<file path="src/rtl/fft_pkg.sv">
// fft_pkg: shared constants and types for the FFT frame scheduler.
//   FFT_N          points per frame
//   FFT_BLK        samples per block (one block per cycle)
//   FFT_NBLK       blocks per frame
//   FFT_BLK_IDX_W  width of a block index
//   fft_ctrl_state_t  frame scheduler FSM states
package fft_pkg;

    localparam int unsigned FFT_N         = 512;
    localparam int unsigned FFT_BLK       = 16;
    localparam int unsigned FFT_NBLK      = 32;
    localparam int unsigned FFT_BLK_IDX_W = 5;

    typedef enum logic [1:0] {
        IDLE,
        FEED,
        DRAIN
    } fft_ctrl_state_t;

endpackage

</file>
<file path="src/rtl/fft_blk_counter.sv">
// fft_blk_counter: block index up counter with synchronous clear and enable.
// Counts 0..Last and wraps to 0; tc_o flags that the count is at Last.
// Ports:
//   clk_i  clock, rising edge
//   rst_i  synchronous active-high reset
//   clr_i  clear to 0 (has priority over en_i)
//   en_i   advance by one
//   cnt_o  current count
//   tc_o   terminal count (cnt_o == Last)
module fft_blk_counter
    import fft_pkg::*;
#(
    parameter int unsigned Width = FFT_BLK_IDX_W,
    parameter int unsigned Last  = FFT_NBLK - 1
) (
    input  logic             clk_i,
    input  logic             rst_i,
    input  logic             clr_i,
    input  logic             en_i,
    output logic [Width-1:0] cnt_o,
    output logic             tc_o
);

    logic [Width-1:0] cnt_q, cnt_d;

    assign tc_o  = (cnt_q == Width'(Last));
    assign cnt_o = cnt_q;

    always_comb begin
        cnt_d = cnt_q;
        if (clr_i) begin
            cnt_d = '0;
        end else if (en_i) begin
            cnt_d = tc_o ? '0 : cnt_q + 1'b1;
        end
    end

    always_ff @(posedge clk_i) begin
        if (rst_i) begin
            cnt_q <= '0;
        end else begin
            cnt_q <= cnt_d;
        end
    end

endmodule

</file>
<file path="src/rtl/fft_frame_ctrl.sv">
// fft_frame_ctrl: frame scheduler in front of the block-parallel FFT datapath.
// On start it reads all blocks of one frame from the sample buffer as one
// contiguous burst, then counts the output blocks back and pulses done.
// Optional feature: define FFT_FRAME_CTRL_TIMEOUT_EN to build a DRAIN watchdog
// that aborts a frame (err set, no done) after TIMEOUT_CYC cycles without output.
// Ports:
//   clk           clock, rising edge
//   rst           synchronous active-high reset
//   start         frame request, sampled only in IDLE
//   busy          high in FEED and DRAIN
//   done          one-cycle pulse after the last output block
//   err           sticky error: stray output or watchdog timeout
//   rd_en         sample-buffer read enable (data returns one cycle later)
//   rd_addr       block index being read
//   fft_valid_in  rd_en delayed one cycle, to FFT valid_in
//   fft_valid_out FFT valid_out, one per output block
//   out_blk_idx   index of the current output block
//   out_last      fft_valid_out on the final block
//   frame_cnt     completed frames, wrapping
module fft_frame_ctrl
    import fft_pkg::*;
#(
    parameter int unsigned N_POINT     = FFT_N,
    parameter int unsigned BLK_SIZE    = FFT_BLK,
    parameter int unsigned TIMEOUT_CYC = 1024
) (
    input  logic        clk,
    input  logic        rst,
    input  logic        start,
    output logic        busy,
    output logic        done,
    output logic        err,
    output logic        rd_en,
    output logic [4:0]  rd_addr,
    output logic        fft_valid_in,
    input  logic        fft_valid_out,
    output logic [4:0]  out_blk_idx,
    output logic        out_last,
    output logic [15:0] frame_cnt
);

    localparam int unsigned NBLK = N_POINT / BLK_SIZE;

    fft_ctrl_state_t state_q, state_d;
    logic            done_q, done_d;
    logic            err_q, err_d;
    logic [15:0]     frame_cnt_q, frame_cnt_d;
    logic            valid_in_q;

    logic [FFT_BLK_IDX_W-1:0] in_cnt, out_cnt;
    logic                     in_tc, out_tc;
    logic                     accept, out_en, frame_end, wdog_hit;

    assign accept    = (state_q == IDLE) && start;
    assign out_en    = fft_valid_out && (state_q != IDLE);
    assign frame_end = out_en && out_tc;

    fft_blk_counter #(
        .Width (FFT_BLK_IDX_W),
        .Last  (NBLK - 1)
    ) u_in_cnt (
        .clk_i (clk),
        .rst_i (rst),
        .clr_i (accept),
        .en_i  (state_q == FEED),
        .cnt_o (in_cnt),
        .tc_o  (in_tc)
    );

    fft_blk_counter #(
        .Width (FFT_BLK_IDX_W),
        .Last  (NBLK - 1)
    ) u_out_cnt (
        .clk_i (clk),
        .rst_i (rst),
        .clr_i (accept),
        .en_i  (out_en),
        .cnt_o (out_cnt),
        .tc_o  (out_tc)
    );

`ifdef FFT_FRAME_CTRL_TIMEOUT_EN
    localparam int unsigned WdogW = $clog2(TIMEOUT_CYC + 1);

    logic [WdogW-1:0] wdog_q, wdog_d;
    logic             drain_idle;

    // Counts consecutive DRAIN cycles with no output; any output restarts it.
    assign drain_idle = (state_q == DRAIN) && !fft_valid_out;
    assign wdog_hit   = drain_idle && (wdog_q == WdogW'(TIMEOUT_CYC - 1));
    assign wdog_d     = drain_idle ? wdog_q + 1'b1 : '0;

    always_ff @(posedge clk) begin
        if (rst) begin
            wdog_q <= '0;
        end else begin
            wdog_q <= wdog_d;
        end
    end
`else
    assign wdog_hit = 1'b0;
`endif

    always_comb begin
        state_d     = state_q;
        done_d      = 1'b0;
        err_d       = err_q;
        frame_cnt_d = frame_cnt_q;
        unique case (state_q)
            IDLE: begin
                if (start) begin
                    state_d = FEED;
                    err_d   = 1'b0;
                end
                if (fft_valid_out) begin
                    err_d = 1'b1;
                end
            end
            FEED: begin
                // Completion wins over the feed: any remaining reads are dropped.
                if (frame_end) begin
                    state_d     = IDLE;
                    done_d      = 1'b1;
                    frame_cnt_d = frame_cnt_q + 16'd1;
                end else if (in_tc) begin
                    state_d = DRAIN;
                end
            end
            DRAIN: begin
                if (frame_end) begin
                    state_d     = IDLE;
                    done_d      = 1'b1;
                    frame_cnt_d = frame_cnt_q + 16'd1;
                end else if (wdog_hit) begin
                    state_d = IDLE;
                    err_d   = 1'b1;
                end
            end
            default: state_d = IDLE;
        endcase
    end

    always_ff @(posedge clk) begin
        if (rst) begin
            state_q     <= IDLE;
            done_q      <= 1'b0;
            err_q       <= 1'b0;
            frame_cnt_q <= '0;
            valid_in_q  <= 1'b0;
        end else begin
            state_q     <= state_d;
            done_q      <= done_d;
            err_q       <= err_d;
            frame_cnt_q <= frame_cnt_d;
            valid_in_q  <= rd_en;
        end
    end

    assign busy         = (state_q != IDLE);
    assign rd_en        = (state_q == FEED);
    assign rd_addr      = in_cnt;
    assign fft_valid_in = valid_in_q;
    assign out_blk_idx  = out_cnt;
    assign out_last     = fft_valid_out && out_tc;
    assign done         = done_q;
    assign err          = err_q;
    assign frame_cnt    = frame_cnt_q;

endmodule
</file>
<file path="config.mk">
export PLATFORM = ihp-sg13g2
export DESIGN_NAME = fft_frame_ctrl
export DESIGN_NICKNAME = d
export VERILOG_FILES = /design/src/rtl/fft_pkg.sv /design/src/rtl/fft_blk_counter.sv /design/src/rtl/fft_frame_ctrl.sv
export SDC_FILE = /design/constraint.sdc
export NUM_CORES = 1
export LEC_CHECK = 0
export BUFFER_PORTS_ARGS = -buffer_cell sg13g2_buf_2
export CAP_MARGIN = 15
export CORE_MARGIN = 20
export CORE_UTILIZATION = 59
export CTS_BUF_LIST = sg13g2_buf_16
export CTS_CLUSTER_SIZE = 6
export DETAILED_ROUTE_END_ITERATION = 7
export PLACE_DENSITY = 0.92
export SLEW_MARGIN = 15
export SYNTH_ARGS = -nofsm -noshare
export SYNTH_HDL_FRONTEND = slang
export SYNTH_SLANG_ARGS = --single-unit
export TNS_END_PERCENT = 100
</file>
<file path="constraint.sdc">
create_clock -name clk -period 2.15 [get_ports clk]
set_input_delay 0.43 -clock clk [delete_from_list [all_inputs] [get_ports clk]]
set_output_delay 0.43 -clock clk [all_outputs]
set_load 0.02 [all_outputs]
</file>
# --- Yosys cells after proc, flatten, opt, wreduce, memory -nomap -nowiden ---
# Index checks and enable logic that the tools add are counted.
classes:
  n_addsub: 3
  mul: 0
  div: 0
  magnitude_cmp: 0
  eq_ne: 7
  shifts: 0
  muxes: 10
  bitwise_logic: 1
  n_reduce_logical: 13
op_table:
  columns: ["op", "count"]
  rows:
  - ["$add 16x1->16 const B", 1]
  - ["$add 5x1->5 const B", 2]
  - ["$eq 5x5->1 const B", 2]
  - ["$mux 5", 2]
  - ["$mux 2", 4]
  - ["$pmux 2 s3", 1]
  - ["$reduce_or 2->1", 3]
  - ["$logic_and 1x1->1", 4]
  - ["$ne 2x2->1 const B", 2]
  - ["$reduce_and 2->1", 2]
  - ["$reduce_bool 2->1", 2]
  - ["$mux 1", 3]
  - ["$ne 3x1->1 const B", 1]
  - ["$reduce_and 3->1", 1]
  - ["$eq 2x1->1 const B", 1]
  - ["$eq 2x2->1 const B", 1]
  - ["$logic_not 2->1", 1]
  - ["$not 1->1", 1]
totals:
  reg_bits: 31
  latchBits: 0
  ramBits: 0
  romBits: 0
  memories: 0

# --- Longest topological paths before layout ---
# Gate-level depths: netlist (run 1).
depth:
  word_depth: 5
  mapped_depth: 5
  mapped_depth_nobuf: 5

# --- Modules after synthesis ---
# A second synthesis (run 1) with hierarchy kept.
unflattened:
  cells_unflattened: 165
  area_unflattened_um2: 2859.4
by_module_without_submodules:
  columns: ["module", "instances", "cells_per_inst", "area_each_um2", "seq_area_each_um2"]
  rows:
  - ["fft_frame_ctrl", 1, 113, 1945.0, 1028.8]
  - ["fft_blk_counter", 2, 26, 457.2, 244.9]

# --- Worst setup path after synthesis (run 1) ---
# OpenSTA, ideal clock, no wires.
synth_path:
  path_type: "input-to-reg"
  from: "input port fft_valid_out"
  to: "register frame_cnt_q[15], in the netlist frame_cnt[15]"
  arrival_ns: 1.176
  t_required_ns: 2.028
  slack_ns: 0.852
  stages: 5
  cell_sequence: "and3_1 nand4_1 buf_4 nor3_2 mux2_1"
synth_between:
  elab_chain_len: 3
synth_rtl:
  columns: ["element", "line", "source"]
  rows:
  - ["start: declaration", "fft_frame_ctrl.sv:36", "input logic fft_valid_out,"]
  - ["$logic_and 1x1->1", "fft_frame_ctrl.sv:55", "assign out_en = fft_valid_out && (state_q != IDLE);"]
  - ["$logic_and 1x1->1", "fft_frame_ctrl.sv:56", "assign frame_end = out_en && out_tc;"]
  - ["$reduce_and 2->1 (no line)", null, null]
  - ["end signal: assignment", "fft_frame_ctrl.sv:154", "frame_cnt_q <= frame_cnt_d;"]
  - ["end: declaration", "fft_frame_ctrl.sv:47", "logic [15:0] frame_cnt_q, frame_cnt_d;"]
# Every way passes these cells.
# A chain may end at the register's enable or synchronous reset.

# --- Worst setup path in the final report (run 1) ---
layout_path:
  from: "input port fft_valid_out"
  to: "register frame_cnt_q[3], in the netlist frame_cnt[3]"
# Same word-level chain as after synthesis.

==> results of run 1 <==
## sequential cells by signal (all words and copies together) (netlist names)
signal,cells
frame_cnt,16
state_q,2
err,1
u_in_cnt.cnt_o,5
fft_valid_in,1
done,1
u_out_cnt.cnt_o,5
## final cells by class
cell class	instances	area, sq um
flip-flops and latches	31	1520
multi-input cells	122	1270
fillers	152	642
clock buffers	9	408
repair buffers	42	368
tie cells	31	225
inverters	7	38.1
clock inverters	1	5.44
## tightest hold or removal path: stages (launching register included)
cell	delay (ns)
dfrbpq_1	0.18
a22oi_1	0.08
nor2_1	0.05
## worst max-delay path by stage
stage                        from  cells past startpoint  slack (ns)       endpoint
finish              fft_valid_out                      6        0.62   frame_cnt[3]
global route        fft_valid_out                      6        0.58   frame_cnt[4]
CTS                 fft_valid_out                      6        0.65   frame_cnt[3]
detailed placement  fft_valid_out                      6        0.54   frame_cnt[4]
global placement    fft_valid_out                      6        0.61   frame_cnt[4]
floorplan           fft_valid_out                      5        0.85  frame_cnt[15]
## where the power goes
part           internal [mW]  switching [mW]  total (mW)
combinational         0.0138          0.0330      0.0468
sequential             0.791         0.00468       0.795
clock                  0.607           0.205       0.813
## kinds of logic after synthesis
logic type,count (synthesis)
simple gates,83
xor+xnor,14
compound gates,20
mux,5
buf+inv,16
other cells,1
flops,31
## synthesized netlist by cell type, drive strengths merged (5+ instances only)
library cell | instances | share of area (%)
nand3 | 9 | 2.8
nand4 | 11 | 4.1
a21oi | 9 | 2.8
o21ai | 9 | 2.8
and2 | 5 | 1.6
inv | 7 | 1.3
dfrbpq | 31 | 52
and3 | 7 | 3.1
xnor2 | 5 | 2.5
nor2 | 22 | 5.5
nor2b | 6 | 1.9
xor2 | 9 | 4.5
buf | 9 | 2.6
mux2 | 5 | 3.1
nand2 | 6 | 1.5
## routing by layer
metal / share of wire (%) / vias to the layer above / GRT usage (%) / wire, microns
Metal1: - / 721 / - / -
Metal2: 55 / 697 / 21.5 / 3510
Metal3: 36 / 80 / 9.27 / 2320
Metal4: 8.4 / 2 / 0.353 / 537
Metal5: 0 / - / 0 / 0
## placed cells by master, fill, tap and decap left out
master	n
buf_16	9
dfrbpq_1	31
nor2b_1	6
and3_1	7
nor2_1	22
or3_1	1
nand2b_1	4
xnor2_1	5
nand3b_1	4
nand3_1	9
a21oi_1	9
mux2_1	5
and2_1	5
tiehi	31
or2_1	2
xor2_1	9
a22oi_1	1
or4_1	1
nand4_1	11
nand2_1	6
buf_2	35
a221oi_1	1
o21ai_1	9
nor3_2	1
inv_1	8
nor3_1	3
and4_1	1
buf_1	7
==> metrics.yaml, run 1 <==
run_status: "completed"
cts_root_buf: "buf_16"
cts_made_buffers: 9
worst_hold_slack_ns: 0.343
global_route.usage.total_pct: 7.35
worst-endpoint-required_ns: 2.18
place.detailed.instances: 233
finalSetupViolCount: 0
timing.reg2reg.setup_slack_ns: 0.68
synth.yosys.seq_area_share_pct: 52.3
cp-end-kind: "flip-flop"
maximum_number_of_pins_on_one_net_before_global_route_repair: 9
synth_comb_area_leader: "simple AND/OR/NAND/NOR gates"
fin_area_sq_um: 3830
critical_path_class: "primary input to flip-flop"
maxClockFrequency_ghz: 0.652
tritoncts: "done"
yosys_warnings: 1
post-route-util_pct: 85.6
die_w_microns: 110
fp.coreArea_sq_um: 4470
fp.dieH_microns: 110
nNetsFinal: 248
cts.sink_count: 31
postCtsSetupRepairBufs: 0
fanout_violations: 0
critPathMaxFanout: 8
count_of_cell_types_in_the_netlist: 28
power.static_leakage_nw: 69.8
power.density_nw_per_um2: 432
post_drt_via_cell_ratio: 6.17
max_slew.worst_pin.slew_ns: 0.386
crit-reg2reg-capture: "frame_cnt[3]"
tapcell_cnt: 0
number_of_antenna_violations_at_the_first_check_in_global_routing: 0
post-route-period-util_pct: 71.3
remaining_drc_errors: 0
yosys.area_share.simple_pct: 27.0
fin_total_pwr_mw: 1.65
area_of_the_mapped_netlist_sq_um: 2900
synthesis.instances: 170
report.final.slew_viol_count: 0
timing.rr.start: "state_q[0]"
vias: 1500
cts.hold.buffers_added: 0
worst_path_largest_cell_delay_ns: 0.37
dp_worst_setup_slack_ns: 0.538
cell_chain_of_the_critical_path: "buf_2, and3_1, nand4_1, buf_1, o21ai_1, a21oi_1"
worst_setup_hold_path_clk_slew_ns: 0.02
critPathSlowestCell: "nand4_1"
worstPathBufferInverterCount: 2
dominantRegCellSynth: "dfrbpq_1"
layout_min_cycle_time_ns: 1.53
insertion_delay_ns: 0.16
final.setup_skew_ns: 0.00108
worst_path_dominant_cell_family: "simple AND/OR/NAND/NOR gates"
final_hold_viol_count: 0
globalRouteOverflowTotal: 0
synth_xor_area_share_pct: 7.00
initial_core_util_pct: 64.9
hold_path_depth: 2
detail_route.iter0.violations: 145
design.portCount: 36
antenna_cells: 0
vdd_drop_max_mv: 2.22
synth-seq-cells: 31
synthesis.area_per_instance_sq_um: 17.1
final_cells: 243
synth.mux.area_fraction_pct: 3.12
placementRows: 17
source_of_the_worst_hold_timing_path: "err"
worst_slew_margin_rel_pct: 84.6
design.die.area_sq_um: 12100
drt.antenna.violating_nets: 0
first_pass_iters: 4
number_of_global_route_vias_before_repair: 1432
finalWeightedCongestion: 0.514
rsz0062_at_grt: "no"
htreeDepth: 3
grt_first_pass_wirelength_microns: 9710
max_cap_viol_count: 0
worstSetupStartpointType: "primary input"
dpl_cell_area_sq_um: 3420
synthToLayoutAreaGrowth_pct: 31.9
timing.reg2reg.worst_path_depth: 5
synth-compound-area-share_pct: 6.49
setup_tns_ns: 0
holdCritPathClass: "flip-flop to flip-flop"
holdPathEnd: "err"
cts.repair.resized: 0
post_route_cells_drive_above_1_share_pct: 18.5
hpwlAfterDp_microns: 4550
final_critical_path_setup_slack_ns: 0.616
routed_wire_length_per_instance_microns: 26.2
cp_data_arrival_time_ns: 1.56
number_of_buffers_on_the_longest_clock_path: 2
drt-total-wl_microns: 6370
port_buffers: 35
(Power assumes the default switching activity.)
==> inputs of run 2 (changes only) <==
--- a/config.mk
+++ b/config.mk
@@ -8,11 +8,11 @@
 export BUFFER_PORTS_ARGS = -buffer_cell sg13g2_buf_2
 export CAP_MARGIN = 15
 export CORE_MARGIN = 20
-export CORE_UTILIZATION = 59
+export CORE_UTILIZATION = 49
 export CTS_BUF_LIST = sg13g2_buf_16
 export CTS_CLUSTER_SIZE = 6
 export DETAILED_ROUTE_END_ITERATION = 7
-export PLACE_DENSITY = 0.92
+export PLACE_DENSITY = 0.82
 export SLEW_MARGIN = 15
 export SYNTH_ARGS = -nofsm -noshare
 export SYNTH_HDL_FRONTEND = slang
==> constraint.sdc (replaced) <==
create_clock -name clk -period 1.3 [get_ports clk]
set_input_delay 0.26 -clock clk [delete_from_list [all_inputs] [get_ports clk]]
set_output_delay 0.26 -clock clk [all_outputs]
set_load 0.02 [all_outputs]
==> metrics.yaml, run 2 (synthesis gave the netlist of run 1 again) <==
run_status: "completed"
max_cap_viol_count: 0
initial_core_util_pct: 52.7
nNetsFinal: 253
worst_path_dominant_cell_family: "simple AND/OR/NAND/NOR gates"
number_of_antenna_violations_at_the_first_check_in_global_routing: 0
final_hold_viol_count: 0
routed_wire_length_per_instance_microns: 21.2
worst-endpoint-required_ns: 1.33
critPathMaxFanout: 7
timing.rr.start: "state_q[0]"
vdd_drop_max_mv: 6.59
finalWeightedCongestion: 0.483
post-route-util_pct: 70.2
hpwlAfterDp_microns: 3980
source_of_the_worst_hold_timing_path: "start"
cp_data_arrival_time_ns: 1.21
combinationalPowerShare_pct: 2.8
insertion_delay_ns: 0.16
final_cells: 248
cts_root_buf: "buf_16"
remaining_drc_errors: 0
fp.coreArea_sq_um: 5520
htreeDepth: 3
critical_path_class: "flip-flop to flip-flop"
power_frac_clock_pct: 49.1
worst_slew_margin_rel_pct: 91.2
vias: 1335
post_drt_via_cell_ratio: 5.38
cell_chain_of_the_critical_path: "xor2_1, nand4_1, buf_2, buf_1, or3_1, a21oi_1"
antenna_cells: 0
fp.dieH_microns: 117
dpl_cell_area_sq_um: 3450
die_w_microns: 117
holdCritPathClass: "primary input to flip-flop"
fin_area_sq_um: 3870
power.density_nw_per_um2: 706
post-route-period-util_pct: 91.3
timing.reg2reg.worst_path_depth: 6
post_route_cells_drive_above_1_share_pct: 19.4
critical_path_depth: 6
number_of_global_route_vias_before_repair: 1350
dp_worst_setup_slack_ns: 0.0681
largest_register_ff_count: 16
grt_first_pass_wirelength_microns: 8320
hold_path_depth: 3
finalSetupViolCount: 0
cts.sink_count: 31
share_seq_of_total_power_pct: 48.1
switching_power_mw: 0.397
cp-end-kind: "flip-flop"
final.setup_skew_ns: 0.00370
fin_total_pwr_mw: 2.73
fanout_violations: 0
power.static_leakage_nw: 130
critPathSlowestCell: "dfrbpq_2"
drt.antenna.violating_nets: 0
cell_internal_pwr_mw: 2.34
report.final.slew_viol_count: 0
setup_tns_ns: 0
detail_route.iter0.violations: 57
worstSetupStartpoint: "state_q[0]"
maxClockFrequency_ghz: 0.842
number_of_buffers_on_the_longest_clock_path: 2
global_route.usage.total_pct: 5.59
first_pass_iters: 4
final_critical_path_setup_slack_ns: 0.113
worst_hold_slack_ns: 0.292
layout_min_cycle_time_ns: 1.19
sw_frac_of_total_pct: 14.5
max_slew.worst_pin.slew_ns: 0.221
drt-total-wl_microns: 5260
design.portCount: 36
tritoncts: "done"
place.detailed.instances: 237
most-common-layout-cells: "buf_2, tiehi, dfrbpq_1"
cts_made_buffers: 9
worst_setup_hold_path_clk_slew_ns: 0.02
rsz0062_at_grt: "no"
worst_path_largest_cell_delay_ns: 0.22
worstPathBufferInverterCount: 2
maximum_number_of_pins_on_one_net_before_global_route_repair: 9
synthToLayoutAreaGrowth_pct: 33.3
worstSetupStartpointType: "flip-flop"
final_common_cell: "buf_2"
placementRows: 19
globalRouteOverflowTotal: 0
port_buffers: 35
design.die.area_sq_um: 13700
tapcell_cnt: 0
[run 2: layout make-up]
type | count | area, sq um
fill | 252 | 1640
multi-input combinational | 122 | 1270
sequential | 31 | 1520
clock inverter | 1 | 5.44
inverter | 7 | 38.1
clock buffer | 9 | 408
timing repair buffer | 47 | 406
tie | 31 | 225
[run 2: path summary, 6_finish.rpt]
path                                      to  slack [ns]
worst max-delay path            frame_cnt[4]        0.11
worst min-delay path              state_q[0]        0.29
worst max register to register  frame_cnt[4]        0.11
worst min register to register           err        0.33
[run 2: per-layer routing]
metal	wire length (microns)	vias to the layer above	track usage, %
Metal1	-	737	-
Metal2	3060	586	15.1
Metal3	2090	12	8.15
Metal4	105	0	0
Metal5	0	-	0
[run 2: worst reg2reg max path: cells and delay by family, from the launching register on]
family,cells,stage delay (ns)
AOI/OAI and AO/OA,1,0.08
xor gates and xnor gates,1,0.19
buffers and inverters,2,0.25
DFF,1,0.22
and+or+nand+nor,2,0.31
[run 2: power groups by stage]
stage                     combinational, mW  sequential [mW]  clock, mW
after global routing                 0.0857             1.32       1.40
final                                0.0763             1.32       1.34
after global placement               0.0708             1.32          0
after floorplan                      0.0435             1.33          0
after detailed placement             0.0727             1.32          0
after CTS                            0.0738             1.32       1.36
[run 2: timing repair]
item | in CTS | in global routing
setup endpoints to repair | 0 | 4
gates resized for setup | 0 | 2
hold buffers | 0 | 0
setup buffers | 0 | 1
